$ cat config.mk
export PLATFORM = asap7
export DESIGN_NAME = beam_meta_accumulator
export DESIGN_NICKNAME = d
export VERILOG_FILES = /design/src/rtl/pueo_meta_pkg.sv /design/src/rtl/beam_meta_fifo.sv /design/src/rtl/beam_meta_accumulator.sv
export SDC_FILE = /design/constraint.sdc
export NUM_CORES = 1
export LEC_CHECK = 0
export CAP_MARGIN = 20
export CELL_PAD_IN_SITES_DETAIL_PLACEMENT = 1
export CELL_PAD_IN_SITES_GLOBAL_PLACEMENT = 1
export CORE_ASPECT_RATIO = 1.4
export CORE_MARGIN = 0.5
export CORE_UTILIZATION = 45
export CORNER = BC
export DETAILED_ROUTE_END_ITERATION = 8
export DONT_BUFFER_PORTS = 1
export PLACE_DENSITY_LB_ADDON = 0.08
export SYNTH_ARGS = -nofsm -noshare
export SYNTH_HDL_FRONTEND = slang
export SYNTH_HIERARCHICAL = 1
export SYNTH_MINIMUM_KEEP_SIZE = 0
export SYNTH_SLANG_ARGS = --single-unit
$ cat constraint.sdc
# times in ps, capacitances in fF
create_clock -name clk_i -period 240 [get_ports clk_i]
set_input_delay 48 -clock clk_i [delete_from_list [all_inputs] [get_ports clk_i]]
set_output_delay 48 -clock clk_i [all_outputs]
set_load 5 [all_outputs]
$ cat src/rtl/pueo_meta_pkg.sv
// Shared types and the beam-to-metadata group map for the beam metadata accumulator.
// Group m holds every beam b with b%8==m; beams 40..47 also feed group (b+1)%8.
package pueo_meta_pkg;

    localparam int NMETA     = 8;
    localparam int GROUP_MAX = 22;
    localparam int UNUSED    = 255;

    // Entries >= NBEAMS of the instantiating module contribute nothing.
    localparam int META_INDICES [NMETA][GROUP_MAX] = '{
        '{0, 8, 16, 24, 32, 40, 47, 255, 255, 255, 255, 255, 255, 255, 255, 255, 255, 255, 255, 255, 255, 255},
        '{1, 9, 17, 25, 33, 41, 40, 255, 255, 255, 255, 255, 255, 255, 255, 255, 255, 255, 255, 255, 255, 255},
        '{2, 10, 18, 26, 34, 42, 41, 255, 255, 255, 255, 255, 255, 255, 255, 255, 255, 255, 255, 255, 255, 255},
        '{3, 11, 19, 27, 35, 43, 42, 255, 255, 255, 255, 255, 255, 255, 255, 255, 255, 255, 255, 255, 255, 255},
        '{4, 12, 20, 28, 36, 44, 43, 255, 255, 255, 255, 255, 255, 255, 255, 255, 255, 255, 255, 255, 255, 255},
        '{5, 13, 21, 29, 37, 45, 44, 255, 255, 255, 255, 255, 255, 255, 255, 255, 255, 255, 255, 255, 255, 255},
        '{6, 14, 22, 30, 38, 46, 45, 255, 255, 255, 255, 255, 255, 255, 255, 255, 255, 255, 255, 255, 255, 255},
        '{7, 15, 23, 31, 39, 47, 46, 255, 255, 255, 255, 255, 255, 255, 255, 255, 255, 255, 255, 255, 255, 255}
    };

    typedef struct packed {
        logic [NMETA-1:0] meta;
        logic [3:0]       merged;
    } meta_event_t;

    typedef enum logic [1:0] {
        IDLE  = 2'd0,
        ACCUM = 2'd1,
        PUSH  = 2'd2
    } fsm_state_t;

    function automatic logic [3:0] sat15_inc(input logic [3:0] v);
        return (v == 4'd15) ? v : v + 4'd1;
    endfunction

endpackage

$ cat src/rtl/beam_meta_fifo.sv
// First-word-fall-through event FIFO; the head is presented whenever non-empty and reads as 0 when empty.
// A push into a full FIFO is accepted only if the head is popped on the same edge.
module beam_meta_fifo
    import pueo_meta_pkg::*;
#(
    parameter int DEPTH = 4
) (
    input  logic        clk_i,
    input  logic        rst_i,
    input  logic        push_i,
    input  meta_event_t data_i,
    input  logic        pop_i,
    output meta_event_t data_o,
    output logic        empty_o,
    output logic        full_o
);

    localparam int AW = $clog2(DEPTH);

    meta_event_t     r_mem [DEPTH];
    logic [AW-1:0]   r_wr_ptr;
    logic [AW-1:0]   r_rd_ptr;
    logic [AW:0]     r_count;
    logic            w_do_pop;
    logic            w_do_push;

    assign empty_o   = (r_count == '0);
    assign full_o    = (r_count == (AW+1)'(DEPTH));
    assign w_do_pop  = pop_i & ~empty_o;
    assign w_do_push = push_i & (~full_o | w_do_pop);
    assign data_o    = empty_o ? '0 : r_mem[r_rd_ptr];

    always_ff @(posedge clk_i) begin
        if (w_do_push) begin
            r_mem[r_wr_ptr] <= data_i;
        end
    end

    // Pointers wrap naturally because DEPTH is a power of two.
    always_ff @(posedge clk_i or posedge rst_i) begin
        if (rst_i) begin
            r_wr_ptr <= '0;
            r_rd_ptr <= '0;
            r_count  <= '0;
        end else begin
            if (w_do_push) begin
                r_wr_ptr <= r_wr_ptr + 1'b1;
            end
            if (w_do_pop) begin
                r_rd_ptr <= r_rd_ptr + 1'b1;
            end
            case ({w_do_push, w_do_pop})
                2'b10:   r_count <= r_count + 1'b1;
                2'b01:   r_count <= r_count - 1'b1;
                default: r_count <= r_count;
            endcase
        end
    end

endmodule

$ cat src/rtl/beam_meta_accumulator.sv
// Collapses beam triggers into metadata groups, accumulates them over a window opened by each trigger,
// and queues one {meta, merged} event per window toward the readout link.
module beam_meta_accumulator
    import pueo_meta_pkg::*;
#(
    parameter int NBEAMS     = 48,
    parameter int WINDOW_LEN = 4,
    parameter int DEPTH      = 4
) (
    input  logic              clk_i,
    input  logic              rst_i,
    input  logic [NBEAMS-1:0] beam_i,
    input  logic              trig_i,
    input  logic              clr_ovf_i,
    output logic [NMETA-1:0]  meta_o,
    output logic [3:0]        merged_o,
    output logic              meta_valid_o,
    input  logic              meta_ready_i,
    output logic              trig_o,
    output logic              ovf_o,
    output logic [1:0]        dbg_state_o
);

    localparam logic [3:0] CNT_INIT = 4'(WINDOW_LEN - 1);

    logic [255:0]      w_beam_ext;
    logic [NMETA-1:0]  w_grp;
    logic [NMETA-1:0]  r_grp;
    logic              r_trig_d;
    fsm_state_t        r_state;
    logic [NMETA-1:0]  r_acc;
    logic [3:0]        r_merged;
    logic [3:0]        r_cnt;
    logic              r_trig_o;
    logic              r_ovf;
    logic              w_push;
    logic              w_pop;
    logic              w_full;
    logic              w_empty;
    meta_event_t       w_wr_evt;
    meta_event_t       w_head;

    // Zero-extended so unused map entries (>= NBEAMS) read as 0.
    assign w_beam_ext = 256'(beam_i);

    always_comb begin
        w_grp = '0;
        for (int m = 0; m < NMETA; m++) begin
            for (int k = 0; k < GROUP_MAX; k++) begin
                if (META_INDICES[m][k] < NBEAMS) begin
                    w_grp[m] = w_grp[m] | w_beam_ext[8'(META_INDICES[m][k])];
                end
            end
        end
    end

    always_ff @(posedge clk_i or posedge rst_i) begin
        if (rst_i) begin
            r_grp    <= '0;
            r_trig_d <= 1'b0;
        end else begin
            r_grp    <= w_grp;
            r_trig_d <= trig_i;
        end
    end

    // A trigger seen while pushing opens the next window straight away, so none is lost.
    always_ff @(posedge clk_i or posedge rst_i) begin
        if (rst_i) begin
            r_state  <= IDLE;
            r_acc    <= '0;
            r_merged <= '0;
            r_cnt    <= '0;
            r_trig_o <= 1'b0;
        end else begin
            r_trig_o <= (r_state == PUSH);
            case (r_state)
                IDLE, PUSH: begin
                    if (r_trig_d) begin
                        r_acc    <= r_grp;
                        r_merged <= '0;
                        r_cnt    <= CNT_INIT;
                        r_state  <= (WINDOW_LEN == 1) ? PUSH : ACCUM;
                    end else begin
                        r_state  <= IDLE;
                    end
                end
                ACCUM: begin
                    r_acc <= r_acc | r_grp;
                    if (r_trig_d) begin
                        r_merged <= sat15_inc(r_merged);
                    end
                    r_cnt <= r_cnt - 4'd1;
                    if (r_cnt == 4'd1) begin
                        r_state <= PUSH;
                    end
                end
                default: r_state <= IDLE;
            endcase
        end
    end

    assign w_push          = (r_state == PUSH);
    assign w_pop           = meta_valid_o & meta_ready_i;
    assign w_wr_evt.meta   = r_acc;
    assign w_wr_evt.merged = r_merged;

    beam_meta_fifo #(
        .DEPTH (DEPTH)
    ) u_fifo (
        .clk_i   (clk_i),
        .rst_i   (rst_i),
        .push_i  (w_push),
        .data_i  (w_wr_evt),
        .pop_i   (w_pop),
        .data_o  (w_head),
        .empty_o (w_empty),
        .full_o  (w_full)
    );

    // A drop wins over a coincident clear.
    always_ff @(posedge clk_i or posedge rst_i) begin
        if (rst_i) begin
            r_ovf <= 1'b0;
        end else if (w_push & w_full & ~w_pop) begin
            r_ovf <= 1'b1;
        end else if (clr_ovf_i) begin
            r_ovf <= 1'b0;
        end
    end

    assign meta_o       = w_head.meta;
    assign merged_o     = w_head.merged;
    assign meta_valid_o = ~w_empty;
    assign trig_o       = r_trig_o;
    assign ovf_o        = r_ovf;
    assign dbg_state_o  = r_state;

endmodule

==> results of run 1 <==
## layer usage
metal | vias up | GRT usage, % | routed length, um
M1 | 1464 | - | -
M2 | 2076 | 19.5 | 438
M3 | 141 | 18.6 | 568
M4 | 29 | 2.40 | 60
M5 | 0 | 2.04 | 22
M6 | 0 | 0 | 0
M7 | - | 0 | 0
## cells in the final DEF, fill, tap and decap left out, types with 4 or more instances in the layout
cell,netlist,layout
AND3x1,31,31
AO21x1,5,5
OA21x2,39,39
INVx1,54,51
AND2x2,7,5
OAI22x1,9,9
DFFHQNx1,48,48
DFFASRHQNx1,36,36
BUFx3,5,14
XNOR2x2,5,5
OA211x2,26,26
AO21x2,22,22
BUFx4,1,9
OR4x1,18,18
OR3x1,6,6
NAND2x1,55,54
TIEHIx1,2,36
BUFx2,12,4
## worst max-delay path by stage
| stage | start | to | depth (start not counted) |
|---|---|---|---|
| after floorplan | u_fifo/r_count[0] | u_fifo/r_mem[3][3] | 12 |
| after global placement | u_fifo/r_count[1] | u_fifo/r_mem[3][7] | 10 |
| after detailed placement | u_fifo/r_count[1] | u_fifo/r_mem[2][9] | 11 |
| after CTS | u_fifo/r_rd_ptr[0] | meta_o[3] | 4 |
| after global routing | u_fifo/r_rd_ptr[0] | merged_o[3] | 5 |
| final | u_fifo/r_rd_ptr[0] | meta_o[2] | 5 |
## cell families after synthesis
| family | count (synthesis) | share of synthesized area (%) |
|---|---|---|
| AND/OR/NAND/NOR | 133 | 21.0 |
| AO/OA/AOI/OAI | 111 | 21.2 |
| flip-flops | 84 | 47.1 |
| buffers and inverters | 81 | 8.99 |
| XOR/XNOR | 6 | 1.64 |
| other | 2 | 0.149 |
## state kept, by name (all words and copies together) (netlist names)
signal,cells
u_fifo/r_count,3
trig_o,1
u_fifo/r_rd_ptr,2
r_trig_d,1
dbg_state_o,2
r_grp,8
r_merged,4
ovf_o,1
r_acc,8
u_fifo/r_mem,48
u_fifo/r_wr_ptr,2
r_cnt,4
## repair_timing
action,in CTS,in global routing
hold endpoints to repair,9,0
pin swaps,0,3
cloned,0,2
setup buffers,0,1
resized for setup,1,7
endpoints found under the setup margin,4,10
hold buffers,4,0
## power groups by stage
| stage | combinational [mW] | sequential [mW] | clock [mW] |
|---|---|---|---|
| floorplan | 0.926 | 0.946 | 0 |
| global placement | 0.984 | 0.964 | 0 |
| detailed placement | 0.993 | 0.967 | 0 |
| CTS | 1.00 | 0.947 | 0.364 |
| global route | 1.08 | 0.956 | 0.378 |
| finish | 1.03 | 0.945 | 0.359 |
## final cells by class
type / count / area [um^2]
Clock buffer: 12 / 1.50
Clock inverter: 4 / 0.365
Fill cell: 832 / 62.2
Inverter: 56 / 2.62
Multi-Input combinational cell: 250 / 25.9
Sequential cell: 84 / 27.6
Tap cell: 98 / 2.86
Tie cell: 36 / 1.57
Timing Repair Buffer: 25 / 2.51
## metrics by stage
step	power [mW]	instance area, um^2
3_3_place_gp	1.95	62.3
5_1_grt	2.41	65.0
4_1_cts	2.31	64.5
6_report	2.33	65.0
3_5_place_dp	1.96	62.3
2_1_floorplan	1.87	60.7
==> reports/qor.csv, run 1 <==
stage,metric,value,unit
power,internal power,1.46,mW
worst_setup_path,worst path buffer plus inverter count,2,
worst_setup_path,Crit path largest cell delay,45,ps
die,die span in y,14.5,um
placement,Placed Instances,542,
flow_run,Max Cap Violations,0,
worst_setup_path,crit end category,output pin,
clock_tree,CTS tree,built,
placement,RD Place Congestion,0.556,
worst_setup_path,RR Startpoint,u_fifo/r_count[1],
worst_setup_path,Crit-path slowest cell,DFFASRHQNx1,
timing,Highest Clock Rate,4.23,GHz
finish,n_diodes,0,
synth,Synth area leader,DFFHQNx1,
worst_setup_path,RR Endpoint,u_fifo/r_mem[2][9],
die,area of the core,127,um^2
clock_tree,Bufs on Longest Clock Path,2,
routing,via count,3710,
routing,Final ANT Viol Nets,0,
worst_setup_path,Setup crit start kind,register,
power,VDD IR max,0.00773,V
timing,Setup Total Neg Slack,0,ps
timing,Final WS setup,3.70,ps
power,switching share of power,37.2,%
timing,Final Hold Vio Count,0,
finish,fin cells,565,
synth,syn_area_per_cell,0.141,um^2
finish,"Area growth, synth to finish",10.7,%
worst_setup_path,CP top delay family,compound AO/OA/AOI/OAI gates,
global_route,vias in the first global route,3753,
routing,DR iter-0 viols,78,
die,DIE WIDTH,10.7,um
clock_tree,total CTS buffers,9,
synth,mapped cell area,58.7,um^2
timing,skew final,3.38,ps
die,# rows,49,
global_route,first-pass GRT wire length,1.72,mm
clock_tree,H-Tree Depth,3,
die,Starting Density,46.2,%
power,clock share of power,15.4,%
synth,synth cell count leaders,"55 x NAND2x1, 54 x INVx1, 48 x DFFHQNx1",
worst_setup_path,"critical path, cell by cell",BUFx6f > BUFx10 > NAND2x1 > OA211x2 > OA21x2,
outcome,status,completed,
clock_tree,Worst-Skew Late Latency,48,ps
worst_setup_path,CP required,192,ps
routing,drt total wl,1.09,mm
timing,Min Hold Slack,1.50,ps
placement,DP HPWL,762,um
worst_hold_path,worst min-delay path class,input port to asynchronous set/reset pin,
global_route,GR Overflow Total,0,
timing,unrepaired setup endpoints after global routing,true,
routing,DR WL/cell,1.93,um
routing,DRT Pass-1 Iters,4,
power,Flop pwr share,40.5,%
worst_setup_path,worst reg-to-reg setup slack,15,ps
synth,yosys warns,33,
clock_tree,clk root buf,BUFx4,
synth,Syn Inst Count,417,
timing,minimum clock period,236,ps
timing,Worst-Margin Slew,75.9,ps
routing,Via density,6.57,
synth,"count leader, synth",NAND2x1,
worst_setup_path,type of the worst setup path,register to output pin,
finish,post-route core utilization,51.1,%
worst_setup_path,R2R cell count,11,
synth,synth top area cells,"DFFHQNx1 24%, DFFASRHQNx1 23%, NAND2x1 8.2%",
global_route,total track usage,8.77,%
finish,Layout Nets,515,
synth,post-synth top area share,23.8,%
die,full die area,155,um^2
worst_setup_path,crit-path max FO,9,
synth,"FF+latch count, synth",84,
synth,Main synth FF type,DFFHQNx1,
synth,asr flop ratio synth,42.9,%
power,PD cells,35800,nW/um^2
clock_tree,Clock transition at path regs,20,ps
synth,Cell variety after synth,40,
timing,post-route clock period utilization,98.5,%
synth,sequential fraction of the synthesis area,47.1,%
placement,count of input and output buffers,0,
finish,layout cell share with drive strength beyond 1,33.6,%
power,Comb pwr share,44.0,%
power,Net Sw Power,0.866,mW
power,Lkg Pwr,37.6,nW
timing,Final Setup Violations,0,
die,IO Count,70,
routing,DRC Markers,0,
clock_tree,clock sinks,84,
worst_setup_path,"Arr. time, crit path",188,ps
global_route,largest net degree at the start of global routing,37,
timing,Slew headroom,76.3,%
timing,Max Slew Vio Count,0,
placement,Setup WS pre-CTS,18.6,ps
No activity file was read; power rests on OpenSTA's default activity.
==> inputs of run 2 (changes only) <==
Clock period 240 ps to 210 ps, I/O delays scaled along.
==> reports/qor.csv, run 2 (synthesized netlist as in run 1, its figures left out) <==
stage,metric,value,unit,change
outcome,status,"complete, but fails checks",,
outcome,failing checks,negative setup slack,,
timing,Slew headroom,77.4,%,+1.1 points
die,IO Count,70,,unchanged
die,die span in y,14.5,um,unchanged
worst_setup_path,Crit-path slowest cell,DFFASRHQNx1,,
global_route,total track usage,9.18,%,+0.41 points
routing,DRC Markers,0,,unchanged
finish,"commonest non-fill, non-tap cell in the layout",INVx1,,
routing,M4 routed WL,79,um,+32%
timing,unrepaired setup endpoints after global routing,true,,
worst_setup_path,crit-path max FO,13,,+4
clock_tree,CTS tree,built,,
routing,max layer used,M5,,
die,area of the core,127,um^2,unchanged
worst_hold_path,worst min-delay path class,input port to register,,
timing,skew final,2.94,ps,-0.443 ps
worst_setup_path,CP required,168,ps,-24 ps
flow_run,Max Cap Violations,0,,unchanged
die,# rows,49,,unchanged
timing,Max Slew Vio Count,0,,unchanged
routing,M3 WL,700,um,+23%
timing,Final Hold Vio Count,0,,unchanged
die,full die area,155,um^2,unchanged
power,Net Sw Power,1.07,mW,+24%
placement,count of input and output buffers,0,,unchanged
power,switching share of power,37.5,%,+0.35 points
power,Flop pwr share,38.0,%,-2.5 points
placement,Placed Instances,547,,+0.92%
finish,Layout Nets,556,,+8.0%
routing,DRT M2 WL,480,um,+9.6%
placement,RD Place Congestion,0.560,,+0.76%
power,PD cells,40500,nW/um^2,+13%
power,Lkg Pwr,43.8,nW,+17%
timing,post-route clock period utilization,116,%,
timing,Final Setup Violations,12,,+12
power,Comb pwr share,47.6,%,+3.6 points
global_route,largest net degree at the start of global routing,50,,+35%
clock_tree,H-Tree Depth,3,,unchanged
global_route,vias in the first global route,3761,,+0.21%
worst_setup_path,type of the worst setup path,register to output pin,,
clock_tree,Bufs on Longest Clock Path,2,,unchanged
routing,DR iter-0 viols,58,,-26%
worst_setup_path,"critical path, cell by cell",BUFx3 > BUFx24 > NAND2x2 > OA211x2 > OA21x2,,
power,internal power,1.79,mW,+22%
clock_tree,total CTS buffers,9,,unchanged
placement,Setup WS pre-CTS,-1.99,ps,-20.6 ps
finish,n_diodes,0,,unchanged
timing,minimum clock period,244,ps,
finish,most frequent cells in the layout,"50 x INVx1, 48 x DFFHQNx1, 47 x NAND2x1, 39 x OA21x2",,
power,clock share of power,14.4,%,-1.0 points
clock_tree,Worst-Skew Late Latency,49,ps,about the same
routing,DRT Pass-1 Iters,4,,unchanged
finish,Largest regs,"u_fifo/r_mem (48), r_acc (8), r_grp (8)",,
finish,post-route core utilization,55.5,%,+4.4 points
worst_setup_path,"Arr. time, crit path",202,ps,+13 ps
routing,Final ANT Viol Nets,0,,unchanged
worst_setup_path,Crit path largest cell delay,49,ps,+4 ps
routing,drt total wl,1.30,mm,+19%
worst_setup_path,crit end category,output pin,,
finish,max reg flops,48,,unchanged
finish,fin cells,606,,+7.3%
routing,via count,4081,,+10%
global_route,GR Overflow Total,0,,unchanged
finish,layout cell share with drive strength beyond 1,40.7,%,+7.1 points
routing,DR WL/cell,2.14,um,+11%
die,Starting Density,46.2,%,unchanged
clock_tree,clock sinks,84,,unchanged
clock_tree,Clock transition at path regs,21,ps,about the same
power,VDD IR max,0.00952,V,+23%
finish,"Area growth, synth to finish",20.3,%,
clock_tree,clk root buf,BUFx4,,
die,DIE WIDTH,10.7,um,unchanged
timing,Worst-Margin Slew,72.2,ps,-3.68 ps
global_route,first-pass GRT wire length,1.78,mm,+3.6%
routing,Via density,6.73,,+2.6%
timing,Highest Clock Rate,4.11,GHz,
finish,largest register by flop count,u_fifo/r_mem,,
worst_setup_path,Setup crit start kind,register,,
timing,Final WS setup,-33.6,ps,-37.3 ps
placement,DP HPWL,781,um,+2.5%
[run 2: final cells by class]
class | count | area [um^2]
Fill cell | 890 | 56.5
Sequential cell | 84 | 27.6
Multi-Input combinational cell | 253 | 26.8
Timing Repair Buffer | 63 | 7.09
Tap cell | 98 | 2.86
Inverter | 56 | 2.64
Tie cell | 36 | 1.57
Clock buffer | 11 | 1.33
Clock inverter | 5 | 0.729
[run 2: worst max-delay path: cells and delay by family (launching register included)]
kind / cells / cell delay (ps)
AOI/OAI and AO/OA: 2 / 49
buffers and inverters: 2 / 37
and+or+nand+nor: 1 / 7
DFF: 1 / 49
[run 2: final timing paths]
| path | start | endpoint | slack (ps) | cells past startpoint |
|---|---|---|---|---|
| min in group asynchronous | rst_i | r_trig_d | 12 | 3 |
| max in group asynchronous | rst_i | r_acc[4] | 174 | 3 |
| min reg2reg | r_grp[6] | r_acc[6] | 34 | 1 |
| max | u_fifo/r_rd_ptr[0] | meta_o[2] | -34 | 5 |
| max reg2reg | u_fifo/r_count[1] | u_fifo/r_mem[0][5] | 0.4 | 11 |
| min | beam_i[11] | r_grp[3] | 3 | 1 |
[run 2: metrics by stage]
| stage | total power [mW] | TNS, ps | area (um^2) | hold WS [ps] |
|---|---|---|---|---|
| after global placement | 2.27 | 0 | 63.2 | 32.1 |
| after CTS | 2.69 | -297 | 66.4 | 0.0447 |
| final | 2.86 | -340 | 70.6 | 2.67 |
| after global routing | 2.94 | -558 | 70.6 | -0.0600 |
| after floorplan | 2.14 | -1681 | 60.9 | 32.0 |
| after detailed placement | 2.28 | -19.7 | 63.2 | 32.1 |
[run 2: power by group through the flow]
| stage | clock network (mW) | logic [mW] | registers, mW |
|---|---|---|---|
| 2_1_floorplan | 0 | 1.06 | 1.08 |
| 3_3_place_gp | 0 | 1.17 | 1.10 |
| 3_5_place_dp | 0 | 1.18 | 1.10 |
| 4_1_cts | 0.414 | 1.19 | 1.08 |
| 5_1_grt | 0.432 | 1.41 | 1.10 |
| 6_report | 0.412 | 1.36 | 1.08 |
[run 2: what timing repair did]
action                     in CTS  in global routing
gates resized for setup         3                 27
hold endpoints to repair       17                 20
pin swaps                       1                 23
gates cloned                    1                 13
setup endpoints to repair      13                 50
hold buffers                   13                 12
setup buffers                   0                  4
[run 2: metal layers]
layer / up-vias / track usage (%)
M7: - / 0
M6: 0 / 0
M5: 0 / 3.08
M4: 46 / 2.29
M3: 174 / 19.4
M2: 2310 / 19.8
M1: 1551 / -
==> inputs of run 3 (changes only) <==
Settings changed: CORE_UTILIZATION 45 to 50.
Clock period 210 ps to 263 ps, I/O delays scaled along.
==> reports/qor.csv, run 3 (synthesized netlist as in run 1, its figures left out) <==
stage,metric,value,unit,change
power,Net Sw Power,0.781,mW,-27%
global_route,GR Overflow Total,0,,unchanged
clock_tree,postcts setup bufs,0,,unchanged
global_route,first-pass GRT wire length,1.78,mm,about the same
power,PD cells,32400,nW/um^2,-20%
flow_run,Max Cap Violations,0,,unchanged
worst_setup_path,"Arr. time, crit path",207,ps,+5 ps
outcome,status,completed,,
worst_setup_path,crit end category,output pin,,
power,internal power,1.27,mW,-29%
placement,count of input and output buffers,0,,unchanged
finish,FILL cells,798,,-10%
clock_tree,clock sinks,84,,unchanged
power,Comb pwr share,43.1,%,-4.5 points
timing,Final Setup Violations,0,,-12
worst_setup_path,CP required,210,ps,+42 ps
worst_setup_path,type of the worst setup path,register to output pin,,
worst_setup_path,Crit path largest cell delay,44,ps,-5 ps
die,IO Count,70,,unchanged
timing,Max Slew Vio Count,0,,unchanged
global_route,total track usage,10.1,%,+0.93 points
routing,drt total wl,1.10,mm,-16%
worst_setup_path,Crit-path slowest cell,DFFASRHQNx1,,
placement,dpl cell area,61.4,um^2,-2.9%
finish,Layout Nets,506,,-9.0%
worst_setup_path,worst reg-to-reg setup slack,27,ps,+26 ps
timing,Slew headroom,44.4,%,-33 points
routing,Final ANT Viol Nets,0,,unchanged
timing,Highest Clock Rate,3.85,GHz,
finish,max reg flops,48,,unchanged
clock_tree,Bufs on Longest Clock Path,2,,unchanged
worst_setup_path,Setup crit start kind,register,,
placement,RD Place Congestion,0.546,,-2.6%
placement,Setup WS pre-CTS,26.2,ps,+28.2 ps
clock_tree,H-Tree Depth,3,,unchanged
timing,Final WS setup,3.56,ps,+37.1 ps
die,full die area,140,um^2,-9.2%
routing,via count,3727,,-8.7%
finish,most frequent cells in the layout,"53 x INVx1, 53 x NAND2x1, 48 x DFFHQNx1, 39 x OA21x2",,
power,switching share of power,38.0,%,+0.49 points
timing,Final Hold Vio Count,0,,unchanged
finish,Largest regs,"u_fifo/r_mem (48), r_acc (8), r_grp (8)",,
timing,post-route clock period utilization,98.6,%,
clock_tree,clk root buf,BUFx4,,
finish,largest register by flop count,u_fifo/r_mem,,
power,clock share of power,14.7,%,+0.3 points
die,Starting Density,51.0,%,+4.8 points
die,area of the core,115,um^2,-9.5%
finish,n_diodes,0,,unchanged
clock_tree,Clock transition at path regs,20,ps,about the same
power,Flop pwr share,42.2,%,+4.2 points
placement,DP HPWL,763,um,-2.3%
timing,Min Hold Slack,6.28,ps,+3.61 ps
worst_setup_path,"critical path, cell by cell",BUFx6f > NAND2x1 > OA211x2 > OA21x2,,
routing,Via density,6.75,,+0.26%
timing,Worst-Margin Slew,178,ps,+106 ps
die,DIE WIDTH,10.2,um,-4.6%
routing,DRT Pass-1 Iters,4,,unchanged
global_route,vias in the first global route,3787,,+0.69%
routing,DRC Markers,0,,unchanged
power,Lkg Pwr,36.0,nW,-18%
finish,Final Cell Area,63.4,um^2,-10%
timing,skew final,3.13,ps,+0.193 ps
power,VDD IR max,0.00636,V,-33%
global_route,largest net degree at the start of global routing,50,,unchanged
power,total chip power,2.06,mW,-28%
die,# rows,47,,-4.1%
clock_tree,Worst-Skew Late Latency,48,ps,about the same
finish,layout cell share with drive strength beyond 1,31.9,%,-8.9 points
finish,post-route core utilization,55.1,%,-0.45 points
routing,DR WL/cell,1.98,um,-7.2%
routing,DR iter-0 viols,51,,-12%
clock_tree,CTS tree,built,,
clock_tree,total CTS buffers,9,,unchanged
finish,"Area growth, synth to finish",8.02,%,
die,die span in y,13.8,um,-4.8%
worst_setup_path,crit-path max FO,49,,+36
worst_hold_path,worst min-delay path class,input port to register,,
timing,minimum clock period,259,ps,
==> run 3: changes by cell type in the layout (fill, tap and decap cells not counted), sizes merged <==
cell	change
CKINVDC	-1
NAND2	-2
OA211	-1
BUF	-47
INV	+1
==> run 3: critical path: cells and delay by family (launching register included) <==
| kind | cells | cell delay (ps) |
|---|---|---|
| DFF | 1 | 44 |
| and+or+nand+nor | 1 | 22 |
| buffers and inverters | 1 | 25 |
| AOI/OAI and AO/OA | 2 | 45 |
==> run 3: worst paths after layout <==
kind	startpoint	endpoint	cells after the start
max	u_fifo/r_rd_ptr[0]	meta_o[3]	4
min	clr_ovf_i	ovf_o	2
max reg2reg	u_fifo/r_count[1]	u_fifo/r_mem[2][7]	10
min reg2reg	r_grp[1]	r_acc[1]	1
max in group asynchronous	rst_i	r_acc[2]	1
min in group asynchronous	rst_i	u_fifo/r_rd_ptr[1]	2
==> run 3: through the flow <==
step                setup TNS [ps]  cells
floorplan                        0    451
global placement                 0    532
detailed placement               0    532
CTS                              0    552
global route                 -25.3    552
finish                           0    552
==> run 3: per-layer routing <==
metal | up-vias | track usage (%) | share of wire, % | wire length, um
M6 | 0 | 0 | 0 | 0
M1 | 1446 | - | - | -
M2 | 2063 | 21.5 | 36 | 396
M7 | - | 0 | 0 | 0
M5 | 0 | 3.35 | 3.0 | 33
M3 | 176 | 21.5 | 54 | 595
M4 | 42 | 2.85 | 6.4 | 70
==> run 3: area by class of cell <==
cell class / count / area [um^2] / area share (%)
inverter: 56 / 2.54 / 4.00
clock buffer: 11 / 1.22 / 1.93
tap: 94 / 2.74 / 4.32
tie: 36 / 1.57 / 2.48
timing repair buffer: 16 / 1.40 / 2.21
multi-input combinational: 250 / 25.9 / 40.8
clock inverter: 5 / 0.423 / 0.667
sequential: 84 / 27.6 / 43.6
==> run 3: repair_timing <==
item	4_1_cts	5_1_grt
gates resized for setup	0	1
hold endpoints to repair	9	0
setup endpoints to repair	0	7
hold buffers	4	0
==> run 3: power by group through the flow <==
| stage | Sequential [mW] | Combinational [mW] | Clock [mW] |
|---|---|---|---|
| after floorplan | 0.863 | 0.831 | 0 |
| after global placement | 0.882 | 0.873 | 0 |
| after detailed placement | 0.885 | 0.884 | 0 |
| after CTS | 0.867 | 0.888 | 0.305 |
| after global routing | 0.877 | 0.931 | 0.319 |
| final | 0.867 | 0.887 | 0.302 |
